### src/rtl/riscpkg.sv
// Shared definitions for the fetch front end: default widths, reset vector
// and the fetch controller state encoding.
package riscpkg;

    localparam int PROG_CTR_WID_DEF = 10;
    localparam int INSTR_WID        = 16;
    localparam int RESET_VEC_DEF    = 0;

    typedef enum logic [1:0] {
        IDLE  = 2'd0,
        LOAD  = 2'd1,
        FETCH = 2'd2
    } fetch_state_e;

endpackage

### src/rtl/instr_fetch_ctrl.sv
// Program counter and instruction-memory sequencer; the memory port is shared
// between the program loader (LOAD) and instruction fetch (FETCH).
module instr_fetch_ctrl
    import riscpkg::*;
#(
    parameter int                    PROG_CTR_WID = PROG_CTR_WID_DEF,
    parameter logic [PROG_CTR_WID-1:0] RESET_VEC  = PROG_CTR_WID'(RESET_VEC_DEF)
) (
    input  logic                    clk,
    input  logic                    reset,
    input  logic                    run,
    input  logic                    stall,
    input  logic                    branch_taken,
    input  logic [PROG_CTR_WID-1:0] branch_target,
    input  logic                    ld_req,
    input  logic [PROG_CTR_WID-1:0] ld_addr,
    input  logic [INSTR_WID-1:0]    ld_data,
    output logic                    ld_gnt,
    output logic [PROG_CTR_WID-1:0] mem_addr,
    output logic                    mem_we,
    output logic [INSTR_WID-1:0]    mem_wdata,
    input  logic [INSTR_WID-1:0]    mem_rdata,
    output logic [INSTR_WID-1:0]    instr_out,
    output logic                    instr_valid,
    output logic [PROG_CTR_WID-1:0] instr_pc
);

    fetch_state_e              state_q, state_d;
    logic [PROG_CTR_WID-1:0]   fetch_pc_q, fetch_pc_d;
    logic [PROG_CTR_WID-1:0]   instr_pc_q, instr_pc_d;
    logic                      instr_valid_q, instr_valid_d;
    logic [PROG_CTR_WID-1:0]   fetch_addr_s;

    // Fetch address: branch beats stall; a stalled live word is re-read so
    // the registered memory output holds it stable for decode.
    always_comb begin
        if (branch_taken) begin
            fetch_addr_s = branch_target;
        end else if (stall && instr_valid_q) begin
            fetch_addr_s = instr_pc_q;
        end else begin
            fetch_addr_s = fetch_pc_q;
        end
    end

    // Next-state, next-PC and memory-port steering.
    always_comb begin
        state_d       = state_q;
        fetch_pc_d    = fetch_pc_q;
        instr_pc_d    = instr_pc_q;
        instr_valid_d = 1'b0;
        mem_addr      = fetch_pc_q;
        mem_we        = 1'b0;
        mem_wdata     = {INSTR_WID{1'b0}};
        ld_gnt        = 1'b0;
        case (state_q)
            IDLE: begin
                if (ld_req) begin
                    state_d = LOAD;
                end else if (run) begin
                    state_d = FETCH;
                end else begin
                    state_d = IDLE;
                end
            end
            LOAD: begin
                ld_gnt    = 1'b1;
                mem_addr  = ld_addr;
                mem_wdata = ld_data;
                mem_we    = ld_req;
                if (!ld_req) begin
                    state_d    = IDLE;
                    fetch_pc_d = RESET_VEC;
                end else begin
                    state_d = LOAD;
                end
            end
            FETCH: begin
                mem_addr = fetch_addr_s;
                if (run) begin
                    instr_pc_d    = fetch_addr_s;
                    instr_valid_d = 1'b1;
                    if (!stall || branch_taken) begin
                        fetch_pc_d = fetch_addr_s + PROG_CTR_WID'(1);
                    end else begin
                        fetch_pc_d = fetch_pc_q;
                    end
                end else begin
                    // Leaving FETCH keeps fetch_pc so re-entry resumes in place.
                    state_d = IDLE;
                end
            end
            default: begin
                state_d = IDLE;
            end
        endcase
    end

    // State, program counters and valid flag.
    always_ff @(posedge clk or posedge reset) begin
        if (reset) begin
            state_q       <= IDLE;
            fetch_pc_q    <= RESET_VEC;
            instr_pc_q    <= RESET_VEC;
            instr_valid_q <= 1'b0;
        end else begin
            state_q       <= state_d;
            fetch_pc_q    <= fetch_pc_d;
            instr_pc_q    <= instr_pc_d;
            instr_valid_q <= instr_valid_d;
        end
    end

    assign instr_out   = mem_rdata;
    assign instr_valid = instr_valid_q;
    assign instr_pc    = instr_pc_q;

endmodule

### config.mk
export PLATFORM = ihp-sg13g2
export DESIGN_NAME = instr_fetch_ctrl
export DESIGN_NICKNAME = d
export VERILOG_FILES = /design/src/rtl/riscpkg.sv /design/src/rtl/instr_fetch_ctrl.sv
export SDC_FILE = /design/constraint.sdc
export NUM_CORES = 1
export LEC_CHECK = 0
export ABC_AREA = 1
export CAP_MARGIN = 5
export CORE_UTILIZATION = 25
export CTS_CLUSTER_DIAMETER = 60
export DETAILED_ROUTE_END_ITERATION = 12
export DONT_BUFFER_PORTS = 1
export GPL_ROUTABILITY_DRIVEN = 0
export PLACE_DENSITY = 0.39
export SLEW_MARGIN = 20
export SYNTH_ARGS = -nofsm -noshare
export SYNTH_HDL_FRONTEND = slang
export SYNTH_SLANG_ARGS = --single-unit
export TNS_END_PERCENT = 20
### constraint.sdc
create_clock -name clk -period 1.5 [get_ports clk]
set_input_delay 0.075 -clock clk [delete_from_list [all_inputs] [get_ports clk]]
set_output_delay 0.075 -clock clk [all_outputs]
set_load 0.01 [all_outputs]
Word level (Yosys, flattened, before mapping)
Cells that the tools add are included.
{ "totals": {"romBits": 0, "ramBits": 0, "latch_bits": 0, "reg_bits": 23, "memories": 0, "out_inout_bits": 55, "inputBits": 58, "wordCells": 35} }
{ "classes": {"magnitude_cmp": 0, "reduce_logical": 7, "div": 0, "addsub": 1, "eq_ne": 6, "shift": 0, "bitwise": 0, "n_mux": 17, "mul": 0} }
{ "ops": {"columns": ["operator", "n"], "rows": [
  ["$mux W10", 5],
  ["$pmux W10 S2", 2],
  ["$mux W16", 1],
  ["$add A10 B1 Y10 const B", 1],
  ["$ne A2 B2 Y1 const B", 4],
  ["$mux W2", 3],
  ["$pmux W2 S3", 1],
  ["$mux W1", 5],
  ["$reduce_and A4 Y1", 1],
  ["$eq A2 B1 Y1 const B", 1],
  ["$eq A2 B2 Y1 const B", 1],
  ["$logic_not A2 Y1", 1],
  ["$reduce_and A2 Y1", 1],
  ["$reduce_bool A2 Y1", 1],
  ["$logic_and A1 B1 Y1", 1],
  ["$logic_not A1 Y1", 1],
  ["$logic_or A1 B1 Y1", 1]
]} }

Depth between registers and ports, before layout
Gate-level depths: netlist (run 1).
{ "depth": {"ltp_word": 7, "ltp_mapped": 11, "mapped_depth_nobuf": 11} }

Worst setup path before layout (run 1)
Ideal clock, no wire load.
{ "synth_timing": {"path_kind": "reg-to-reg", "start": "register instr_valid_q (netlist: instr_valid)", "end": "register fetch_pc_q[9]", "t_required_ns": 1.383, "synth_period_minus_slack_ns": 1.221, "path_stages_with_launch": 11, "setup_time_ns": 0.117, "path_buffers": 0, "arrival_time_ns": 1.104, "setup_slack_ns": 0.279, "path_cell_list": "dfrbpq_1 nand2_2 inv_4 a21oi_1 a21oi_2 nand4_1 nor3_2 nand3_1 nand2_1 nand3_1 nand2_1"} }
{ "synth_between": {"elab_chain_cells": 7} }
{ "synth_lines": {"columns": ["item", "line", "rtl"], "rows": [
  ["from (decl)", "instr_fetch_ctrl.sv:31", "logic instr_valid_q, instr_valid_d;"],
  ["from (signal assigned)", "instr_fetch_ctrl.sv:110", "instr_valid_q <= instr_valid_d;"],
  ["$logic_and A1 B1 Y1", "instr_fetch_ctrl.sv:39", "end else if (stall && instr_valid_q) begin"],
  ["$mux W10", "instr_fetch_ctrl.sv:39", null],
  ["$mux W10", "instr_fetch_ctrl.sv:37", "if (branch_taken) begin"],
  ["$add A10 B1 Y10", "instr_fetch_ctrl.sv:84", "fetch_pc_d = fetch_addr_s + PROG_CTR_WID'(1);"],
  ["$mux W10", "instr_fetch_ctrl.sv:83", "if (!stall || branch_taken) begin"],
  ["$mux W10", "instr_fetch_ctrl.sv:80", "if (run) begin"],
  ["$pmux W10 S2", "instr_fetch_ctrl.sv:56", "case (state_q)"],
  ["to (signal assigned)", "instr_fetch_ctrl.sv:108", "fetch_pc_q <= fetch_pc_d;"],
  ["to (decl)", "instr_fetch_ctrl.sv:29", "logic [PROG_CTR_WID-1:0] fetch_pc_q, fetch_pc_d;"]
]} }
No other way between the ends. The select of a mux whose other input is x is not followed.
A chain may end at the register's enable or synchronous reset.

Worst setup path in the final report (run 1)
Ends and elaborated chain as after synthesis.

==> impl_metrics.tcl, run 1 <==
set metrics [dict create \
    antenna_found_initial 0 \
    initial_utilization_pct 26.1 \
    cts_buffers 5 \
    cp.arrival_ns 1.42 \
    path_class "register to register" \
    drv_cap 0 \
    fin_area_um2 2860 \
    grt_max_degree 16 \
    final_core_util_pct 26.5 \
    slew_violations 0 \
    yosys_warnings 1 \
    die_height_um 141 \
    drt-metal2-wl_um 3790 \
    synth_cell_type_count 23 \
    rsz0062_at_grt "no" \
    grt_pass1_vias 1589 \
    placeableCoreArea_um2 10800 \
    rows 27 \
    synth_area_leaders "dfrbpq_1 40%, nand2_1 10%, o21ai_1 10%, nor2b_1 5.2%, inv_1 5.0%" \
    overflow 0 \
    leakage_nw 495 \
    synth_top_area_share_pct 40.0 \
    grt_pass1_wl_um 11300 \
    clk_path_buf_depth 2 \
    hpwlAfterDp_um 6280 \
    crit_slowest_cell "dfrbpq_2" \
    drv_fanout 0 \
    period_share_pct 89.3 \
    die_w_um 141 \
    wl_metal3_um 3570 \
    vdd_drop_max_v 0.00432 \
    route.detailed.drc 0 \
    netlist_instances 223 \
    ys_seq_area_share_pct 40.0 \
    antenna_left 0 \
    ios 113 \
    dr.pass1.iters 4 \
    taps 0 \
    tritoncts "done" \
    synth.most_common_cell "nand2_1" \
    placed_area_um2 2770 \
    end_kind "register" \
    period_minus_slack_ns 1.34 \
    synth_ff_type "dfrbpq_1" \
    metal4_length_um 78 \
    status "complete, no violations" \
    power_density_nw_per_um2 536 \
    clk_pin_slew_ns 0.05 \
    viasPerCell 6.48 \
    syn_to_final_growth_pct 1.42 \
    yosysTopAreaCell "dfrbpq_1" \
    wirelength_um 7430 \
    clock.fmax_ghz 0.746 \
    cp.required_ns 1.58 \
    synth_fp_nets 281 \
    wl_per_cell_um 33.0 \
    cts-root-buf "buf_4" \
    setup_viol 0 \
    syn_area_per_cell_um2 12.6 \
    hold_viol 0 \
    fin_ws_ns 0.160 \
    crit_chain "nand2_2, inv_4, a21oi_1, a21oi_2, nand4_1, nor3_2, nand3_1, nand2_1, nand3_1, nand2_1" \
    insertedDiodeCount 0 \
    crit_fanout 7 \
    synth-seq-cells 23 \
    drive_gt1_share_pct 11.6 \
    cp-start-kind "register" \
    clock-sinks 23 \
    io_buffers 0 \
    fin_setup_tns_ns 0 \
    fin_worst_skew_ns 0.00648 \
    worst_pin_slew_ns 0.297 \
    nNetsFinal 284 \
    slew_headroom_pct 88.2 \
    finalPower_w 0.00153 \
    first_iter_violations 56 \
    cts_hold_buf 0 \
    clock_latency_ns 0.19 \
    cts_setup_buffers 0 \
    yosys-top-cells-count "40 x nand2_1, 32 x o21ai_1, 26 x inv_1" \
    hold_path_class "primary input to register" \
    max_stage_delay_ns 0.21 \
    cts-htree-levels 2 \
    synth_area_um2 2820 \
    vias 1458 \
    die-area_um2 19900 \
    dp_slack_ns 0.163 \
    globalRouteTotalUtil_pct 5.26 \
]
-- routing by layer --
metal / up-vias / share of wire [%] / track usage [%]
Metal1: 733 / - / -
Metal4: 0 / 1.0 / 0.0702
Metal5: - / 0 / 0
Metal2: 703 / 51 / 12.5
Metal3: 22 / 48 / 8.90
-- power by group --
part	internal [W]	total, W	switching (W)
combinational	0.0000808	0.000239	0.000158
sequential	0.000957	0.00103	0.0000684
clock	0.000125	0.000266	0.000141
total	0.00116	0.00153	0.000368
-- kinds of logic (layout without fill, tap and decap cells) --
| group | count (synthesis) | in the layout | share of synthesized area [%] |
|---|---|---|---|
| and+or+nand+nor | 93 | 93 | 27.8 |
| AOI/OAI and AO/OA | 54 | 54 | 19.0 |
| muxes | 1 | 1 | 0.644 |
| DFF | 23 | 23 | 40.0 |
| buffers and inverters | 52 | 54 | 12.5 |
-- critical path: cells and delay by family, from the launching register on --
family / cells / cell delay [ns]
flip-flops: 1 / 0.21
buffers and inverters: 1 / 0.07
AND/OR/NAND/NOR: 7 / 0.79
AO/OA/AOI/OAI: 2 / 0.17
-- per-stage QoR --
| step | std cells | hold WS (ns) |
|---|---|---|
| after global placement | 219 | 0.150 |
| after global routing | 225 | 0.00440 |
| after CTS | 225 | 0.00950 |
| after detailed placement | 219 | 0.150 |
| final | 225 | 0.0167 |
| after floorplan | 223 | 0.187 |
-- registers in the layout (all words and copies together), names as in the netlist --
signal / cells
fetch_pc_q: 10
instr_pc: 10
instr_valid: 1
state_q: 2
-- cell type report --
| type | count | area [um^2] |
|---|---|---|
| clock buffer | 5 | 72.6 |
| timing repair buffer | 17 | 123 |
| multi-input combinational | 148 | 1340 |
| clock inverter | 1 | 5.44 |
| fill | 792 | 7920 |
| sequential | 23 | 1130 |
| inverter | 31 | 181 |
-- cell usage in the layout (no fill, tap or decap), types with 2 or more instances in the layout --
cell	n
nand2_2	4
inv_1	27
buf_4	5
nor2_1	5
buf_1	17
nand4_1	2
nand3_1	14
nand2b_1	6
nor2b_1	16
o21ai_1	32
a21oi_1	7
nor2_2	4
a21oi_2	5
a22oi_1	10
nand2_1	39
inv_2	4
dfrbpq_1	22
-- path summary, 6_finish.rpt --
kind / cells after the start / slack, ns / to / from
worst min-delay path: 2 / 0.02 / state_q[1] / run
max in group asynchronous: 3 / 0.91 / instr_pc[4] / reset
worst max register to register: 10 / 0.16 / fetch_pc_q[9] / instr_valid
worst min register to register: 1 / 0.27 / state_q[0] / state_q[1]
worst max-delay path: 10 / 0.16 / fetch_pc_q[9] / instr_valid
min in group asynchronous: 1 / 0.19 / fetch_pc_q[8] / reset
-- repair_timing --
action | 4_1_cts | 5_1_grt
hold endpoints to repair | 0 | 0
resized for setup | 0 | 3
setup endpoints to repair | 0 | 10
No activity file was read; power rests on OpenSTA's default activity.
==> run 2, diff against run 1 <==
- ABC_AREA: 1 -> 0
- clock period: 1.5 -> 1.24 ns (I/O delays scaled with it)
==> run 2 against run 1 <==
The flow now finishes with violations (setup timing); sequential power is 17% higher; hold slack got worse by 0.0030 ns; clock skew rose by 0.0032 ns.
==> impl_metrics.tcl, run 2 <==
set metrics [dict create \
    p_sw_share_pct 23.9 \
    cts-root-buf "buf_4" \
    wl_per_cell_um 31.2 \
    taps 0 \
    first_iter_violations 77 \
    wirelength_um 8110 \
    clock.fmax_ghz 0.776 \
    synth_cell_type_count 30 \
    hold_viol 0 \
    route.detailed.drc 0 \
    leakage_nw 565 \
    setup_viol 4 \
    antenna_found_initial 0 \
    vdd_drop_max_v 0.00475 \
    tritoncts "done" \
    viasPerCell 6.13 \
    drive_gt1_share_pct 18.1 \
    path_class "register to primary output" \
    rows 29 \
    cts_hold_buf 0 \
    die_height_um 149 \
    insertedDiodeCount 0 \
    clock-sinks 23 \
    grt_pass1_vias 1734 \
    synth_area_leaders "dfrbpq_1 34%, mux2_1 11%, nand2_1 5.8%, a21oi_1 5.5%, buf_1 5.5%" \
    clock_latency_ns 0.20 \
    synth-seq-cells 23 \
    power_density_nw_per_um2 559 \
    end_kind "primary output" \
    clk_path_buf_depth 2 \
    grt_pass1_wl_um 12200 \
    nNetsFinal 317 \
    yosys-top-cells-count "26 x nand2_1, 25 x buf_1, 23 x dfrbpq_1, 23 x nor2_1" \
    fin_ws_ns -0.0488 \
    finalNonFillerCells 260 \
    intPower_w 0.00151 \
    grtUsagemetal3_pct 8.90 \
    synth_area_um2 3270 \
    syn_to_final_growth_pct 8.81 \
    clk_pin_slew_ns 0.05 \
    antenna_left 0 \
    p_sw_w 0.000477 \
    crit_fanout 6 \
    drv_fanout 0 \
    violations "setup timing" \
    seq_power_share_pct 60.9 \
    ys_seq_area_share_pct 34.4 \
    cp.required_ns 1.18 \
    initial_utilization_pct 26.3 \
    dp_cells 248 \
    use_metal4_pct 0.124 \
    grt_busiest_layer "Metal2" \
    cp-start-kind "register" \
    fillers 878 \
    vias 1595 \
    die_w_um 149 \
    rsz0062_at_grt "yes" \
    finalPower_w 0.00199 \
    grt_max_degree 22 \
    worst_pin_slew_ns 0.223 \
    drv_cap 0 \
    cts_buffers 5 \
    final_core_util_pct 28.6 \
    synth_ff_type "dfrbpq_1" \
    status "finished, violations left" \
    io_buffers 0 \
    yosysTopAreaCell "dfrbpq_1" \
    placeableCoreArea_um2 12500 \
    netlist_instances 235 \
    ios 113 \
    dr.pass1.iters 4 \
    grtUsagemetal2_pct 11.0 \
    period_minus_slack_ns 1.29 \
    period_share_pct 104 \
    cp.arrival_ns 1.23 \
    synth.most_common_cell "nand2_1" \
    fin_worst_skew_ns 0.00969 \
    cts-htree-levels 2 \
    die-area_um2 22300 \
    power_frac_comb_pct 21.4 \
    slew_violations 0 \
    synth_top_area_share_pct 34.4 \
    hold_path_class "primary input to register" \
    synth_fp_nets 293 \
    clockPowerShare_pct 17.8 \
    syn_area_per_cell_um2 13.9 \
    globalRouteTotalUtil_pct 4.95 \
    slew_headroom_pct 91.1 \
    final_cell_mix "35 x buf_1, 25 x nand2_1, 22 x nor2_1, 22 x dfrbpq_1, 20 x mux2_1" \
    final_common_cell "buf_1" \
    yosys_warnings 1 \
    hpwlAfterDp_um 6850 \
    overflow 0 \
    r2r_setup_slack_ns -0.03 \
]
run 2: cell types whose count changed in the layout (fill, tap and decap cells not counted), sizes merged, moves of 14 or more:
| cell | delta |
|---|---|
| nor2 | +14 |
| nand2 | -16 |
| and2 | +19 |
| inv | -25 |
| mux2 | +23 |
| o21ai | -14 |
| buf | +31 |
run 2: worst max-delay path: stages (launching register included):
cell and delay (ns):
dfrbpq_2 0.19, and2_2 0.15, buf_2 0.11, and2_1 0.08, a21oi_1 0.04, o21ai_1 0.15
nor2_1 0.06, a221oi_1 0.13, buf_2 0.12
run 2: cell families (layout without fill, tap and decap cells):
group	Yosys count	count (layout)	synth area share, %
and+or+nand+nor	99	99	26.0
AOI/OAI and AO/OA	45	45	13.5
buffers and inverters	35	60	8.59
muxes	24	24	13.5
DFF	23	23	34.4
xor gates and xnor gates	9	9	3.99
run 2: layout make-up:
cell class / count / area [um^2] / area share [%]
clock buffer: 7 / 87.1 / 2.44
clock inverter: 1 / 5.44 / 0.153
inverter: 6 / 38.1 / 1.07
multi-input combinational: 177 / 1940 / 54.5
sequential: 23 / 1130 / 31.7
timing repair buffer: 46 / 363 / 10.2
run 2: power groups by stage:
stage / sequential, W / combinational [W] / clock (W)
floorplan: 0.00123 / 0.000301 / 0
finish: 0.00121 / 0.000426 / 0.000354
global route: 0.00122 / 0.000483 / 0.000395
CTS: 0.00122 / 0.000423 / 0.000363
global placement: 0.00123 / 0.000409 / 0
detailed placement: 0.00123 / 0.000409 / 0
run 2: repair_timing:
item,in CTS,in global routing
cloned,0,0
endpoints found under the setup margin,20,27
setup buffers,2,2
pin swaps,7,5
resized for setup,10,12
run 2: metal layers:
metal	vias to the layer above	wire [um]	part of all wire (%)
Metal5	-	0	0
Metal2	746	3840	47
Metal1	837	-	-
Metal3	12	4260	53
Metal4	0	16	0.20
run 2: final timing paths:
| kind | endpoint | startpoint | cells after the start |
|---|---|---|---|
| setup / recovery | mem_addr[9] | instr_valid | 8 |
| hold / removal | state_q[0] | ld_req | 2 |
| min in group asynchronous | instr_pc[2] | reset | 1 |
| max in group asynchronous | instr_pc[7] | reset | 2 |
| hold reg to reg | fetch_pc_q[9] | fetch_pc_q[9] | 2 |
| setup reg to reg | fetch_pc_q[7] | instr_valid | 7 |
run 2: metrics by stage:
stage | cell area, um^2 | hold WS, ns | setup TNS [ns] | setup slack, ns
after floorplan | 3280 | 0.183 | -0.161 | -0.0593
after global placement | 3360 | 0.124 | -0.0197 | -0.0104
after detailed placement | 3360 | 0.124 | -0.0721 | -0.0312
after CTS | 3500 | 0.0165 | -0.637 | -0.0794
after global routing | 3560 | 0.0178 | -1.17 | -0.180
final | 3560 | 0.0136 | -0.122 | -0.0488
==> run 3, diff against run 2 <==
- CORE_UTILIZATION: 25 -> 63
- PLACE_DENSITY: 0.39 -> 0.82
==> run 3 against run 2 <==
The run still ends with setup timing unresolved; core utilization grew 43 points; design area fell by 2.7%; sequential share of layout area grew 0.88 points; non-clock buffer count is 8 lower; routed wire length decreased by 5.6%; maximum frequency is 4.7% lower; critical path type is now register to register; critical endpoint is now fetch_pc_q[6].
==> impl_metrics.tcl, run 3 (synthesized netlist as in run 2, its figures left out) <==
set metrics [dict create \
    io_buffers 0 \
    finalPower_w 0.00197 \
    hold_path_class "primary input to register" \
    min_from "ld_req" \
    grt_pass1_wl_um 11500 \
    setup_viol 9 \
    period_share_pct 109 \
    rows 18 \
    worst_pin_slew_ns 0.238 \
    fin_worst_skew_ns 0.00611 \
    hpwlAfterDp_um 6080 \
    die-area_um2 11500 \
    path_class "register to register" \
    wirelength_um 7660 \
    dp_slack_ns -0.151 \
    globalRouteTotalUtil_pct 9.32 \
    clk_path_buf_depth 2 \
    antenna_left 0 \
    cts-root-buf "buf_4" \
    final_cell_mix "34 x buf_1, 25 x nand2_1, 23 x nor2_1, 22 x dfrbpq_1, 19 x mux2_1" \
    final_common_cell "buf_1" \
    crit_fanout 6 \
    fin_ws_ns -0.112 \
    status "finished, violations left" \
    insertedDiodeCount 0 \
    period_minus_slack_ns 1.35 \
    vias 1703 \
    dp_cells 239 \
    taps 0 \
    die_w_um 107 \
    placeableCoreArea_um2 4870 \
    drive_gt1_share_pct 14.3 \
    r2r_setup_slack_ns -0.11 \
    clock_latency_ns 0.20 \
    crit_start "instr_valid" \
    clk_pin_slew_ns 0.05 \
    syn_to_final_growth_pct 5.87 \
    end_kind "register" \
    fin_area_um2 3470 \
    ios 113 \
    slew_violations 0 \
    clock.fmax_ghz 0.740 \
    tritoncts "done" \
    power_density_nw_per_um2 569 \
    violations "setup timing" \
    placed_area_um2 3280 \
    clock-sinks 23 \
    slew_headroom_pct 90.5 \
    wl_per_cell_um 30.4 \
    cts_buffers 5 \
    cts-htree-levels 2 \
    initial_utilization_pct 67.3 \
    grt_max_degree 22 \
    finalNonFillerCells 252 \
    drv_cap 0 \
    route.detailed.drc 0 \
    dr.pass1.iters 4 \
    vdd_drop_max_v 0.00951 \
    hold_slack_ns 0.00294 \
    rsz0062_at_grt "yes" \
    cp-start-kind "register" \
    cp.required_ns 1.31 \
    cp.arrival_ns 1.42 \
    drv_fanout 0 \
    overflow 0 \
    crit-reg2reg-launch "instr_valid" \
    hold_viol 0 \
    first_iter_violations 168 \
    cts_hold_buf 0 \
    antenna_found_initial 0 \
    nNetsFinal 309 \
    leakage_nw 105 \
    grt_pass1_vias 1633 \
    die_height_um 107 \
    viasPerCell 6.76 \
]
==> run 3: power by group <==
| group | total, W | internal [W] | switching, W |
|---|---|---|---|
| logic | 0.000406 | 0.000178 | 0.000227 |
| registers | 0.00122 | 0.00115 | 0.0000703 |
| clock network | 0.000345 | 0.000169 | 0.000176 |
| total | 0.00197 | 0.00150 | 0.000473 |
==> run 3: metrics by stage <==
| stage | util [%] | TNS, ns |
|---|---|---|
| 2_1_floorplan | - | -0.161 |
| 3_3_place_gp | 67.3 | -0.0337 |
| 3_5_place_dp | 67.3 | -0.431 |
| 4_1_cts | 70.1 | -0.346 |
| 5_1_grt | 71.3 | -1.66 |
| 6_report | 71.3 | -0.533 |
==> run 3: area by class of cell <==
class                   instances  area (um^2)
multi-input cells             177         1920
clock inverters                 1         5.44
fillers                       238         1400
inverters                       6         38.1
flip-flops and latches         23         1130
clock buffers                   7         87.1
repair buffers                 38          287
==> run 3: repair_timing <==
item | 4_1_cts | 5_1_grt
setup buffers | 3 | 2
resized for setup | 5 | 10
pin swaps | 3 | 6
setup endpoints to repair | 15 | 18
==> run 3: path summary, 6_finish.rpt <==
path                                 end  cells past startpoint
max reg2reg                fetch_pc_q[6]                      8
min                           state_q[0]                      2
min in group asynchronous    instr_valid                      1
min reg2reg                fetch_pc_q[9]                      2
max                        fetch_pc_q[6]                      8
max in group asynchronous  fetch_pc_q[1]                      2
==> run 3: routing by layer <==
| metal | wire, um | vias up | GRT usage [%] | part of all wire, % |
|---|---|---|---|---|
| Metal2 | 3560 | 768 | 25.1 | 46 |
| Metal3 | 3390 | 111 | 13.5 | 44 |
| Metal1 | - | 821 | - | - |
| Metal4 | 684 | 3 | 0.214 | 8.9 |
| Metal5 | 23 | - | 0 | 0.30 |
==> run 3: critical path, stage by stage, from the launching register on <==
cell,delay [ns]
dfrbpq_2,0.19
and2_2,0.15
mux2_2,0.21
a221oi_1,0.15
buf_2,0.14
buf_1,0.08
nand3_1,0.10
xor2_1,0.12
o21ai_1,0.08
